## config.mk

```make
export PLATFORM = asap7
export DESIGN_NAME = result_uart_tx
export DESIGN_NICKNAME = d
export VERILOG_FILES = /design/src/rtl/adder_uart_pkg.sv /design/src/rtl/uart_tx_byte.sv /design/src/rtl/result_uart_tx.sv
export SDC_FILE = /design/constraint.sdc
export NUM_CORES = 1
export LEC_CHECK = 0
export BUFFER_PORTS_ARGS = -buffer_cell BUFx4_ASAP7_75t_R
export CAP_MARGIN = 20
export CELL_PAD_IN_SITES_DETAIL_PLACEMENT = 1
export CELL_PAD_IN_SITES_GLOBAL_PLACEMENT = 2
export CORE_MARGIN = 1.2
export CORE_UTILIZATION = 32
export CORNER = BC
export CTS_CLUSTER_DIAMETER = 15
export DETAILED_ROUTE_END_ITERATION = 8
export GPL_ROUTABILITY_DRIVEN = 0
export PLACE_DENSITY_LB_ADDON = 0.1
export SLEW_MARGIN = 20
export SYNTH_ARGS = -nofsm -noshare
export SYNTH_HDL_FRONTEND = slang
export SYNTH_SLANG_ARGS = --single-unit
```

## constraint.sdc

```tcl
# times in ps, capacitances in fF
create_clock -name clk -period 338 [get_ports clk]
set_input_delay 33.8 -clock clk [delete_from_list [all_inputs] [get_ports clk]]
set_output_delay 33.8 -clock clk [all_outputs]
set_load 1 [all_outputs]
```

## src/rtl/adder_uart_pkg.sv

```systemverilog
`default_nettype none
// +----------------------------------------------------------------------+
// | adder_uart_pkg : FSM state encoding and ASCII codes for the result   |
// |                  UART transmitter                                    |
// | Rev 1.0                                                              |
// +----------------------------------------------------------------------+
package adder_uart_pkg;

  typedef enum logic [2:0] {
    ST_IDLE      = 3'd0,
    ST_START_BIT = 3'd1,
    ST_DATA      = 3'd2,
    ST_STOP_BIT  = 3'd3,
    ST_NEXT      = 3'd4
  } tx_state_t;

  localparam logic [7:0] C_ASCII_PLUS  = 8'h2B;
  localparam logic [7:0] C_ASCII_MINUS = 8'h2D;
  localparam logic [7:0] C_ASCII_ZERO  = 8'h30;
  localparam logic [7:0] C_ASCII_CR    = 8'h0D;
  localparam logic [7:0] C_ASCII_LF    = 8'h0A;

endpackage
`default_nettype wire

```

## src/rtl/uart_tx_byte.sv

```systemverilog
`default_nettype none
// +----------------------------------------------------------------------+
// | uart_tx_byte : 8N1 byte serializer with load/ready handshake         |
// | Rev 1.0                                                              |
// +----------------------------------------------------------------------+
module uart_tx_byte
  import adder_uart_pkg::*;
#(
  parameter int CLKS_PER_BIT = 434
) (
  input  logic       clk,
  input  logic       rst,
  input  logic       i_load,
  input  logic [7:0] i_data,
  output logic       o_ready,
  output logic       o_txd
);

  localparam int BW = $clog2(CLKS_PER_BIT);
  localparam logic [BW-1:0] C_BAUD_LAST = BW'(CLKS_PER_BIT - 1);

  tx_state_t       r_state, w_state_nxt;
  logic [BW-1:0]   r_baud, w_baud_nxt;
  logic [2:0]      r_bit, w_bit_nxt;
  logic [7:0]      r_shift, w_shift_nxt;
  logic            r_txd, w_txd_nxt;
  logic            w_baud_end;

  assign w_baud_end = (r_baud == C_BAUD_LAST);
  // Ready during the last stop-bit cycle so bytes chain back-to-back.
  assign o_ready    = (r_state == ST_IDLE) || ((r_state == ST_STOP_BIT) && w_baud_end);
  assign o_txd      = r_txd;

  always_ff @(posedge clk or posedge rst) begin
    if (rst) begin
      r_state <= ST_IDLE;
      r_baud  <= '0;
      r_bit   <= '0;
      r_shift <= '0;
      r_txd   <= 1'b1;
    end else begin
      r_state <= w_state_nxt;
      r_baud  <= w_baud_nxt;
      r_bit   <= w_bit_nxt;
      r_shift <= w_shift_nxt;
      r_txd   <= w_txd_nxt;
    end
  end

  always_comb begin
    w_state_nxt = r_state;
    w_baud_nxt  = w_baud_end ? '0 : r_baud + 1'b1;
    w_bit_nxt   = r_bit;
    w_shift_nxt = r_shift;
    w_txd_nxt   = r_txd;
    case (r_state)
      ST_IDLE: begin
        w_baud_nxt = '0;
        w_txd_nxt  = 1'b1;
      end
      ST_START_BIT: begin
        if (w_baud_end) begin
          w_state_nxt = ST_DATA;
          w_bit_nxt   = 3'd0;
          w_txd_nxt   = r_shift[0];
          w_shift_nxt = {1'b0, r_shift[7:1]};
        end
      end
      ST_DATA: begin
        if (w_baud_end) begin
          if (r_bit == 3'd7) begin
            w_state_nxt = ST_STOP_BIT;
            w_txd_nxt   = 1'b1;
          end else begin
            w_bit_nxt   = r_bit + 3'd1;
            w_txd_nxt   = r_shift[0];
            w_shift_nxt = {1'b0, r_shift[7:1]};
          end
        end
      end
      ST_STOP_BIT: begin
        if (w_baud_end) begin
          w_state_nxt = ST_IDLE;
          w_txd_nxt   = 1'b1;
        end
      end
      default: begin
        w_state_nxt = ST_IDLE;
        w_baud_nxt  = '0;
        w_txd_nxt   = 1'b1;
      end
    endcase
    if (i_load && o_ready) begin
      w_state_nxt = ST_START_BIT;
      w_baud_nxt  = '0;
      w_shift_nxt = i_data;
      w_txd_nxt   = 1'b0;
    end
  end

endmodule
`default_nettype wire

```

## src/rtl/result_uart_tx.sv

```systemverilog
`default_nettype none
// +----------------------------------------------------------------------+
// | result_uart_tx : sends an (N+1)-digit signed-digit result as ASCII   |
// |                  over UART; RESULT_UART_CTS_EN adds cts_n gating     |
// | Rev 1.0                                                              |
// +----------------------------------------------------------------------+
module result_uart_tx
  import adder_uart_pkg::*;
#(
  parameter int N            = 6,
  parameter int C            = 3,
  parameter int CLKS_PER_BIT = 434
) (
  input  logic             clk,
  input  logic             reset,
  input  logic             start,
  input  logic [(N+1)*C-1:0] result,
  input  logic             cts_n,
  output logic             txd,
  output logic             busy,
  output logic             done
);

  localparam int W      = (N + 1) * C;
  localparam int NBYTES = 2 * (N + 1) + 2;
  localparam int IW     = $clog2(NBYTES);
  localparam logic [IW-1:0] C_LAST_IDX = IW'(NBYTES - 1);

  tx_state_t       r_state, w_state_nxt;
  logic [IW-1:0]   r_idx, w_idx_nxt;
  logic [W-1:0]    r_frame, w_frame_nxt;
  logic [W-1:0]    w_src;
  logic [7:0]      w_byte;
  logic            w_load;
  logic            w_ready;
  logic            w_cts_ok;

`ifdef RESULT_UART_CTS_EN
  assign w_cts_ok = ~cts_n;
`else
  logic w_unused_cts;
  assign w_unused_cts = cts_n;
  assign w_cts_ok     = 1'b1;
`endif

  // Magnitude is formed at C+1 bits so the most negative digit is representable.
  function automatic logic [7:0] frame_byte(input logic [W-1:0] f, input logic [IW-1:0] idx);
    logic [C-1:0] d;
    logic [C:0]   ext;
    logic [C:0]   mag;
    int           dig;
    d   = '0;
    dig = N - int'(idx >> 1);
    for (int k = 0; k <= N; k++) begin
      if (k == dig) d = f[k*C +: C];
    end
    ext = {d[C-1], d};
    mag = d[C-1] ? (~ext + (C+1)'(1)) : ext;
    if (idx >= IW'(2 * (N + 1)))
      frame_byte = idx[0] ? C_ASCII_LF : C_ASCII_CR;
    else if (!idx[0])
      frame_byte = d[C-1] ? C_ASCII_MINUS : C_ASCII_PLUS;
    else
      frame_byte = C_ASCII_ZERO + 8'(mag);
  endfunction

  always_ff @(posedge clk or posedge reset) begin
    if (reset) begin
      r_state <= ST_IDLE;
      r_idx   <= '0;
      r_frame <= '0;
    end else begin
      r_state <= w_state_nxt;
      r_idx   <= w_idx_nxt;
      r_frame <= w_frame_nxt;
    end
  end

  always_comb begin
    w_state_nxt = r_state;
    w_idx_nxt   = r_idx;
    w_frame_nxt = r_frame;
    w_load      = 1'b0;
    // The first byte leaves in the accepting cycle, before r_frame is loaded.
    w_src       = (r_state == ST_IDLE) ? result : r_frame;
    case (r_state)
      ST_IDLE: begin
        if (start) begin
          w_frame_nxt = result;
          w_load      = w_cts_ok;
          w_state_nxt = w_cts_ok ? ST_DATA : ST_START_BIT;
        end
      end
      ST_START_BIT: begin
        if (w_cts_ok) begin
          w_load      = 1'b1;
          w_state_nxt = ST_DATA;
        end
      end
      ST_DATA: begin
        if (w_ready) begin
          if (r_idx == C_LAST_IDX) begin
            w_state_nxt = ST_NEXT;
          end else begin
            w_idx_nxt   = r_idx + 1'b1;
            w_load      = w_cts_ok;
            w_state_nxt = w_cts_ok ? ST_DATA : ST_START_BIT;
          end
        end
      end
      ST_NEXT: begin
        w_state_nxt = ST_IDLE;
        w_idx_nxt   = '0;
      end
      default: begin
        w_state_nxt = ST_IDLE;
        w_idx_nxt   = '0;
      end
    endcase
    w_byte = frame_byte(w_src, w_idx_nxt);
  end

  assign busy = (r_state != ST_IDLE);
  assign done = (r_state == ST_NEXT);

  uart_tx_byte #(
    .CLKS_PER_BIT(CLKS_PER_BIT)
  ) u_tx_byte (
    .clk    (clk),
    .rst    (reset),
    .i_load (w_load),
    .i_data (w_byte),
    .o_ready(w_ready),
    .o_txd  (txd)
  );

endmodule
`default_nettype wire

```

==> results.rst, run 1 <==
.. list-table::
   :header-rows: 1

   * - Metric
     - Value
   * - Final max-slew violation count
     - 0
   * - Slew of the pin with the lowest slew margin
     - 104 ps
   * - Fraction of layout cells with a size suffix above 1
     - 0.331
   * - Die Outline Area
     - 200 um^2
   * - Main combinational cell family by area after synthesis
     - simple AND/OR/NAND/NOR gates
   * - Final ANT Viol Nets
     - 0
   * - Core region area
     - 132 um^2
   * - Syn Inst Count
     - 316
   * - Pin count of the biggest net entering global routing
     - 43
   * - Vias in the first global route
     - approximately 2,900
   * - Wire length of the first global-routing pass
     - around 1.5 mm
   * - Status
     - finished, final reports clean
   * - Height of the die
     - 14.2 um
   * - Cell row count
     - 42
   * - Wire length on M4
     - 42 um
   * - Number of DRC markers after the initial detailed-route iteration
     - 53
   * - Final number of setup-violating endpoints
     - 0
   * - Critical path peak fanout
     - 8
   * - Clock tree from TritonCTS
     - done
   * - Power spent charging and discharging nets
     - 81.0 uW
   * - Adder-cell share of the synthesized area
     - 0
   * - Longest Clk Path Bufs
     - 2
   * - Most frequent cells in the layout
     - NAND2x1 (51), DFFASRHQNx1 (48), TIEHIx1 (48)
   * - # fillers
     - 805
   * - Mean cell area of the mapped netlist
     - around 0.14 um^2
   * - Pre-CTS WS
     - 33.6 ps
   * - Critical path's top delay family
     - compound AO/OA/AOI/OAI gates
   * - Number of buffers inserted by port buffering
     - 26
   * - Final-report hold violation count
     - 0
   * - Leakage power
     - 0.0316 uW
   * - Worst Path Buf+Inv
     - 2
   * - Wirelength, routed
     - 922 um
   * - Number of buffers created by CTS
     - 5
   * - Cell-internal power
     - 226 uW
   * - Top cell type by total area after synthesis
     - DFFASRHQNx1
   * - Share of the clock period used by the worst path
     - 0.917
   * - Clock root buffer
     - BUFx4
   * - Start-to-end type of the worst setup path
     - register to register
   * - Skew final
     - 2.34 ps
   * - Arrival @ worst endpoint
     - between 300 and 400 ps
   * - Pwr dens
     - 5950 nW/um^2
   * - Share of Yosys cell area claimed by the top area cell type
     - 0.412
   * - Routed length on M3
     - 474 um
   * - HPWL reported at the end of detailed placement
     - 677 um
   * - Delay of the slowest cell on the worst path
     - between 60 and 70 ps
   * - Share of the yosys chip area belonging to registers
     - 0.412
   * - Global-route congestion overflow total
     - 0
   * - Max transition margin
     - 0.675
   * - Final cell utilization of the core
     - 0.390
   * - Syn-to-layout area delta
     - 16.8%
   * - RSZ-0062 raised after global routing
     - false
   * - Shortest period the worst path allows
     - 310 ps
   * - Combinational power share
     - 0.069
   * - Initial core utilization
     - 0.334
   * - # nets final
     - 415
   * - Number of instances resized during post-cts repair
     - 0
   * - Total number of vias
     - 3,123
   * - Synthesized flop and latch total
     - 48
   * - Crit path setup slack, layout
     - 28.1 ps
   * - Via count normalized by instance count
     - 6.59
   * - Startpoint Class
     - register
   * - Wire length on M2
     - 377 um
   * - Prevailing post-synth register cell
     - DFFASRHQNx1
   * - Count of boundary I/O pins
     - 28
   * - Achievable clock frequency
     - approximately 3200 MHz
   * - Number of sinks on the clock net
     - 48
   * - Simple-Gate Fraction of Synth Area
     - 0.275
   * - Post-synthesis compound-gate area fraction
     - 0.253
   * - Worst-path cell chain
     - INVx1 > AND5x1 > AOI22x1 > BUFx3 > OA211x2 > OA211x2 > OR4x1 > OR4x1 > AOI22x1 > OA31x2
   * - Post-synthesis share of cell area spent on xor and xnor gates
     - 0.0109
   * - Setup TNS after final layout
     - 0 ps
   * - Clock slew at the register clock pins of the worst setup and hold paths
     - 20 ps
   * - Insertion delay of the later-clocked pin in the worst-skew pair
     - about 44 ps
   * - Max-cap violations
     - 0
   * - Data required time at the worst endpoint
     - 369 ps
   * - Slowest library cell on the worst path
     - DFFASRHQNx1
   * - Synthesized area
     - 44.2 um^2
   * - Global Route Usage Sum
     - 0.0585
   * - Final routed wire length divided by cell count
     - between 1.5 and 2 um
   * - Count of antenna diodes in the layout
     - 0
   * - Top Metal Used
     - M5
   * - Proportion of register bits with asynchronous set or reset after synthesis
     - 1.00
   * - Reg power frac
     - 0.506
   * - Count of warnings emitted by yosys
     - 1
   * - Pre-Repair DR Iteration Count
     - 3
   * - Total number of H-tree levels
     - 2
   * - # placed instances
     - 467
   * - Switching portion of total power
     - 0.264
   * - Biggest area contributors in the synthesized netlist
     - DFFASRHQNx1 (41%), NAND2x1 (10%), OA21x2 (8.8%), AO21x1 (5.9%), NOR2x1 (3.0%)
   * - Die Wd
     - 14.2 um
   * - Worst vdd rail ir drop
     - 2.24 mV
   * - Post-CTS setup buffers
     - 0
   * - Kind of end point of the critical path
     - register
   * - Commonest non-fill, non-tap cell in the layout
     - NAND2x1
   * - Final cell count without fillers
     - about 470
   * - Count of distinct cell types in the synthesized netlist
     - 37
   * - Min-delay worst type
     - primary input to register
   * - Hold-fix buffers at CTS
     - 0
   * - DRC errors left
     - 0
   * - Part of the total power dissipated in the clock network
     - 0.425
[sequential cells by signal, summed over array words and instances (netlist names)]
name / count
u_tx_byte.r_baud: 9
r_idx: 4
u_tx_byte.o_txd: 1
u_tx_byte.r_state: 2
u_tx_byte.r_shift: 6
u_tx_byte.r_bit: 3
r_frame: 21
r_state: 2
[worst paths after layout]
| path | startpoint | end | slack, ps | depth (start not counted) |
|---|---|---|---|---|
| worst min register to register | r_frame[10]$_DFFE_PP0P_ | r_frame[10]$_DFFE_PP0P_ | 48 | 2 |
| worst min-delay path | result[9] | r_frame[9]$_DFFE_PP0P_ | 7 | 2 |
| worst max register to register | r_state[1]$_DFFE_PP0P_ | u_tx_byte.r_shift[1]$_DFFE_PP0P_ | 28 | 10 |
| max in group asynchronous | reset | r_frame[14]$_DFFE_PP0P_ | 247 | 3 |
| worst max-delay path | r_state[1]$_DFFE_PP0P_ | u_tx_byte.r_shift[1]$_DFFE_PP0P_ | 28 | 10 |
| min in group asynchronous | reset | u_tx_byte.r_bit[0]$_DFFE_PP0P_ | 14 | 2 |
[final cells by class]
| class | count | area [um^2] | area share |
|---|---|---|---|
| Tap cell | 84 | 2.45 | 0.0475 |
| Tie cell | 48 | 2.10 | 0.0407 |
| Multi-Input combinational cell | 234 | 23.8 | 0.461 |
| Timing Repair Buffer | 33 | 3.27 | 0.0633 |
| Clock buffer | 7 | 0.860 | 0.0167 |
| Inverter | 20 | 0.933 | 0.0181 |
| Sequential cell | 48 | 18.2 | 0.353 |
[cell usage after synthesis, types with 7 or more instances]
| cell | count |
|---|---|
| AND3x1 | 12 |
| BUFx2 | 9 |
| DFFASRHQNx1 | 48 |
| AO21x1 | 30 |
| OR2x2 | 10 |
| NAND2x1 | 51 |
| INVx1 | 17 |
| OA211x2 | 10 |
| OR3x1 | 10 |
| OA21x2 | 38 |
| AND2x2 | 13 |
| NOR2x1 | 15 |
| AND5x1 | 7 |
[power by group through the flow]
stage,clock network [uW],registers (uW),logic (uW)
3_5_place_dp,0,160,21.4
6_report,131,155,21.3
2_1_floorplan,0,161,8.46
3_3_place_gp,0,160,21.3
4_1_cts,136,155,21.5
5_1_grt,141,155,22.9
[stage by stage]
step | area, um^2 | power [uW] | hold slack (ps)
2_1_floorplan | 46.2 | 169 | 38.7
3_3_place_gp | 50.8 | 182 | 47.7
3_5_place_dp | 50.8 | 182 | 47.7
4_1_cts | 51.6 | 313 | 5.94
5_1_grt | 51.6 | 319 | 4.72
6_report | 51.6 | 307 | 7.50
[cell families after synthesis]
kind of cell / after synthesis
AND/OR/NAND/NOR: 131
AO/OA/AOI/OAI: 100
XOR/XNOR: 3
buffers and inverters: 33
flip-flops: 48
other: 1
[worst register-to-register path, stage by stage, from the launching register on]
cell         delay, ps
DFFASRHQNx1         61
INVx1               23
AND5x1              32
AOI22x1             12
BUFx3               22
OA211x2             25
OA211x2             27
OR4x1               31
OR4x1               32
AOI22x1             14
OA31x2              20
[metal layers]
layer | track usage | vias to the layer above
M1 | - | 1204
M2 | 0.127 | 1811
M3 | 0.122 | 88
M4 | 0.0197 | 20
M5 | 0.0166 | 0
M6 | 0 | 0
M7 | 0 | -
Power figures use the tool's default switching activity.
==> run 2, diff against run 1 <==
--- a/config.mk
+++ b/config.mk
@@ -5,6 +5,8 @@
 export SDC_FILE = /design/constraint.sdc
 export NUM_CORES = 1
 export LEC_CHECK = 0
+export ABC_AREA = 1
+export ABC_CLOCK_PERIOD_IN_PS = 338
 export BUFFER_PORTS_ARGS = -buffer_cell BUFx4_ASAP7_75t_R
 export CAP_MARGIN = 20
 export CELL_PAD_IN_SITES_DETAIL_PLACEMENT = 1
==> results.rst, run 2 <==
.. list-table::
   :header-rows: 1

   * - Metric
     - Value
   * - Status
     - finished, final reports clean
   * - Reg-to-reg startpoint
     - u_tx_byte.r_state[0]$_DFFE_PP0P_
   * - RSZ-0062 raised after global routing
     - false
   * - Proportion of register bits with asynchronous set or reset after synthesis
     - 1.00
   * - Slowest library cell on the worst path
     - DFFASRHQNx1
   * - Count of antenna diodes in the layout
     - 0
   * - DRC errors left
     - 0
   * - Number of sinks on the clock net
     - 48
   * - Final cell count without fillers
     - 538
   * - Register-to-Register Setup Slack
     - roughly 15 ps
   * - Pwr dens
     - 5360 nW/um^2
   * - Pre-Repair DR Iteration Count
     - 3
   * - Final routed wire length divided by cell count
     - 1.73 um
   * - Height of the die
     - 14.7 um
   * - Final cell utilization of the core
     - 0.387
   * - Commonest cells in the netlist
     - NOR2x1 (60), AO21x1 (53), DFFASRHQNx1 (48), INVx1 (44), NAND2x1 (28)
   * - Longest Clk Path Bufs
     - 2
   * - Prevailing post-synth register cell
     - DFFASRHQNx1
   * - Worst-path cell chain
     - INVx2 > NAND2x2 > NAND2x2 > AOI21x1 > NAND2x1 > INVx2 > OAI21x1 > NOR2x2 > NAND2x1 > NOR2x1 > NOR2x1 > NAND2x1 > OAI21x1 > AND3x1 > OAI21x1 > NAND2x2
   * - Mean cell area of the mapped netlist
     - 0.130 um^2
   * - Final ANT Viol Nets
     - 0
   * - Leading cell type by number of instances after synthesis
     - NOR2x1
   * - Total number of H-tree levels
     - 2
   * - Most frequent cells in the layout
     - NOR2x1 (60), AO21x1 (53), DFFASRHQNx1 (48), TIEHIx1 (48), INVx1 (44)
   * - Fraction of layout cells with a size suffix above 1
     - 0.222
   * - Top cell type by total area after synthesis
     - DFFASRHQNx1
   * - Startpoint Class
     - register
   * - Setup TNS after final layout
     - 0 ps
   * - Crit path setup slack, layout
     - about 15 ps
   * - Max transition margin
     - 0.572
   * - # placed instances
     - 530
   * - Hold-fix buffers at CTS
     - 0
   * - Achievable clock frequency
     - just over 3000 MHz
   * - Min-delay worst type
     - primary input to register
   * - Final max-slew violation count
     - 0
   * - Number of buffers inserted by port buffering
     - 26
   * - Wire length of the first global-routing pass
     - around 1.6 mm
   * - Arrival @ worst endpoint
     - 355 ps
   * - Max-cap violations
     - 0
   * - Global-route congestion overflow total
     - 0
   * - HPWL reported at the end of detailed placement
     - 726 um
   * - Share of the yosys chip area belonging to registers
     - 0.378
   * - Final-report hold violation count
     - 0
   * - Initial core utilization
     - 0.332
   * - Reg-to-reg critical path endpoint
     - u_tx_byte.r_shift[2]$_DFFE_PP0P_
   * - Worst Path Buf+Inv
     - 2
   * - Min-Delay Path Depth
     - 2
   * - Share of Yosys cell area claimed by the top area cell type
     - 0.378
   * - Worst vdd rail ir drop
     - 1.87 mV
   * - Routed length on M3
     - 456 um
   * - Delay of the slowest cell on the worst path
     - 61 ps
   * - Skew final
     - around 3.4 ps
   * - Synthesized flop and latch total
     - 48
   * - Post-CTS setup buffers
     - 0
   * - Number of DRC markers after the initial detailed-route iteration
     - 79
   * - Pin count of the biggest net entering global routing
     - 43
   * - Synthesized area
     - about 48 um^2
   * - Leakage power
     - 0.0343 uW
   * - Total number of vias
     - 3,216
   * - Shortest period the worst path allows
     - around 320 ps
   * - Commonest non-fill, non-tap cell in the layout
     - NOR2x1
   * - Clock root buffer
     - BUFx4
   * - Via count normalized by instance count
     - 5.98
   * - Count of distinct cell types in the synthesized netlist
     - 33
   * - Vias in the first global route
     - 3,198
   * - Share of the clock period used by the worst path
     - 0.955
   * - Regs by FF count
     - r_frame (21), u_tx_byte.r_baud (9), u_tx_byte.r_shift (6)
   * - Clock tree from TritonCTS
     - done
   * - Global Route Usage Sum
     - 0.0568
   * - Count of warnings emitted by yosys
     - 1
   * - Clock slew at the register clock pins of the worst setup and hold paths
     - 23 ps
   * - Syn Inst Count
     - 370
   * - Critical path peak fanout
     - 6
   * - Most flop-heavy register
     - r_frame
   * - Number of cells traversed by the worst register-to-register path
     - 16
   * - Wire length on M4
     - between 30 and 40 um
   * - Insertion delay of the later-clocked pin in the worst-skew pair
     - 46 ps
   * - Worst Min Path Start
     - result[2]
   * - Hold EP
     - r_frame[2]$_DFFE_PP0P_
   * - Syn-to-layout area delta
     - 16.7%
   * - Final number of setup-violating endpoints
     - 0
   * - Wirelength, routed
     - 932 um
   * - Biggest area contributors in the synthesized netlist
     - DFFASRHQNx1 (38%), NOR2x1 (11%), AO21x1 (9.6%), NAND2x1 (5.1%), OAI21x1 (4.4%)
   * - Largest register FFs
     - 21
   * - Area of combinational cells with multiple inputs
     - 26.4 um^2
   * - Wire length on M2
     - 410 um
   * - Die Wd
     - 14.7 um
   * - Die Outline Area
     - about 220 um^2
   * - Pre-CTS WS
     - about 19 ps
   * - Data required time at the worst endpoint
     - 370 ps
   * - Critical path's top delay family
     - simple AND/OR/NAND/NOR gates
   * - Kind of end point of the critical path
     - register
   * - Number of buffers created by CTS
     - 5
   * - Count of boundary I/O pins
     - 28
   * - Cell row count
     - between 40 and 50
   * - Start-to-end type of the worst setup path
     - register to register
   * - # fillers
     - 927
   * - Core region area
     - 145 um^2
   * - Slew of the pin with the lowest slew margin
     - 137 ps
   * - # nets final
     - 474
   * - Register area
     - 18.2 um^2
   * - Number of instances resized during post-cts repair
     - 0
==> run 2: cell count changes after synthesis, moves of 8 or more <==
cell / previous run / this run
OR2x2: 10 / 2
NAND3x1: 0 / 10
NAND2x1: 51 / 28
OA21x2: 38 / 15
AO21x1: 30 / 53
OAI21x1: 3 / 18
OA211x2: 10 / 1
AOI21x1: 4 / 12
NOR2x1: 15 / 60
OR3x1: 10 / 1
INVx1: 17 / 44
==> run 2: report_power, final <==
group	internal, uW	switching, uW	total [uW]
clock	42.5	80.4	123
combinational	8.81	12.4	21.3
sequential	157	0	157
==> run 2: kinds of logic after synthesis <==
group / Yosys count / synth area share
AOI/OAI and AO/OA: 105 / 0.221
xor gates and xnor gates: 1 / 0.00333
buffers and inverters: 65 / 0.0733
DFF: 48 / 0.378
other: 1 / 0.000909
and+or+nand+nor: 150 / 0.324
==> run 2: how the worst max path moves through the flow <==
stage | from | endpoint | cells after the start
2_1_floorplan | u_tx_byte.r_baud[1]$_DFF_PP0_ | u_tx_byte.r_shift[2]$_DFFE_PP0P_ | 14
3_3_place_gp | u_tx_byte.r_state[0]$_DFFE_PP0P_ | u_tx_byte.r_shift[2]$_DFFE_PP0P_ | 16
3_5_place_dp | u_tx_byte.r_state[0]$_DFFE_PP0P_ | u_tx_byte.r_shift[2]$_DFFE_PP0P_ | 16
4_1_cts | u_tx_byte.r_state[0]$_DFFE_PP0P_ | u_tx_byte.r_shift[2]$_DFFE_PP0P_ | 16
5_1_grt | u_tx_byte.r_state[0]$_DFFE_PP0P_ | u_tx_byte.r_shift[2]$_DFFE_PP0P_ | 16
6_report | u_tx_byte.r_state[0]$_DFFE_PP0P_ | u_tx_byte.r_shift[2]$_DFFE_PP0P_ | 16
==> run 2: per-stage QoR <==
step / power (uW) / hold WS (ps) / cell area, um^2
global route: 313 / 2.10 / 56.2
CTS: 307 / 2.64 / 56.2
finish: 301 / 3.96 / 56.2
floorplan: 171 / 36.7 / 50.2
detailed placement: 184 / 38.6 / 55.4
global placement: 184 / 38.3 / 55.4
==> run 2: cell type report <==
class	count	area share
multi-input cells	256	0.469
flip-flops and latches	48	0.324
repair buffers	35	0.0633
inverters	55	0.0465
well taps	88	0.0457
tie cells	48	0.0374
clock buffers	5	0.00908
clock inverters	3	0.00493
==> run 2: routing by layer <==
metal	vias up	share of wire	track usage
M7	-	0	0
M6	0	0	0
M5	0	0.028	0.0166
M4	17	0.042	0.0182
M3	65	0.49	0.114
M2	1827	0.44	0.128
M1	1307	-	-
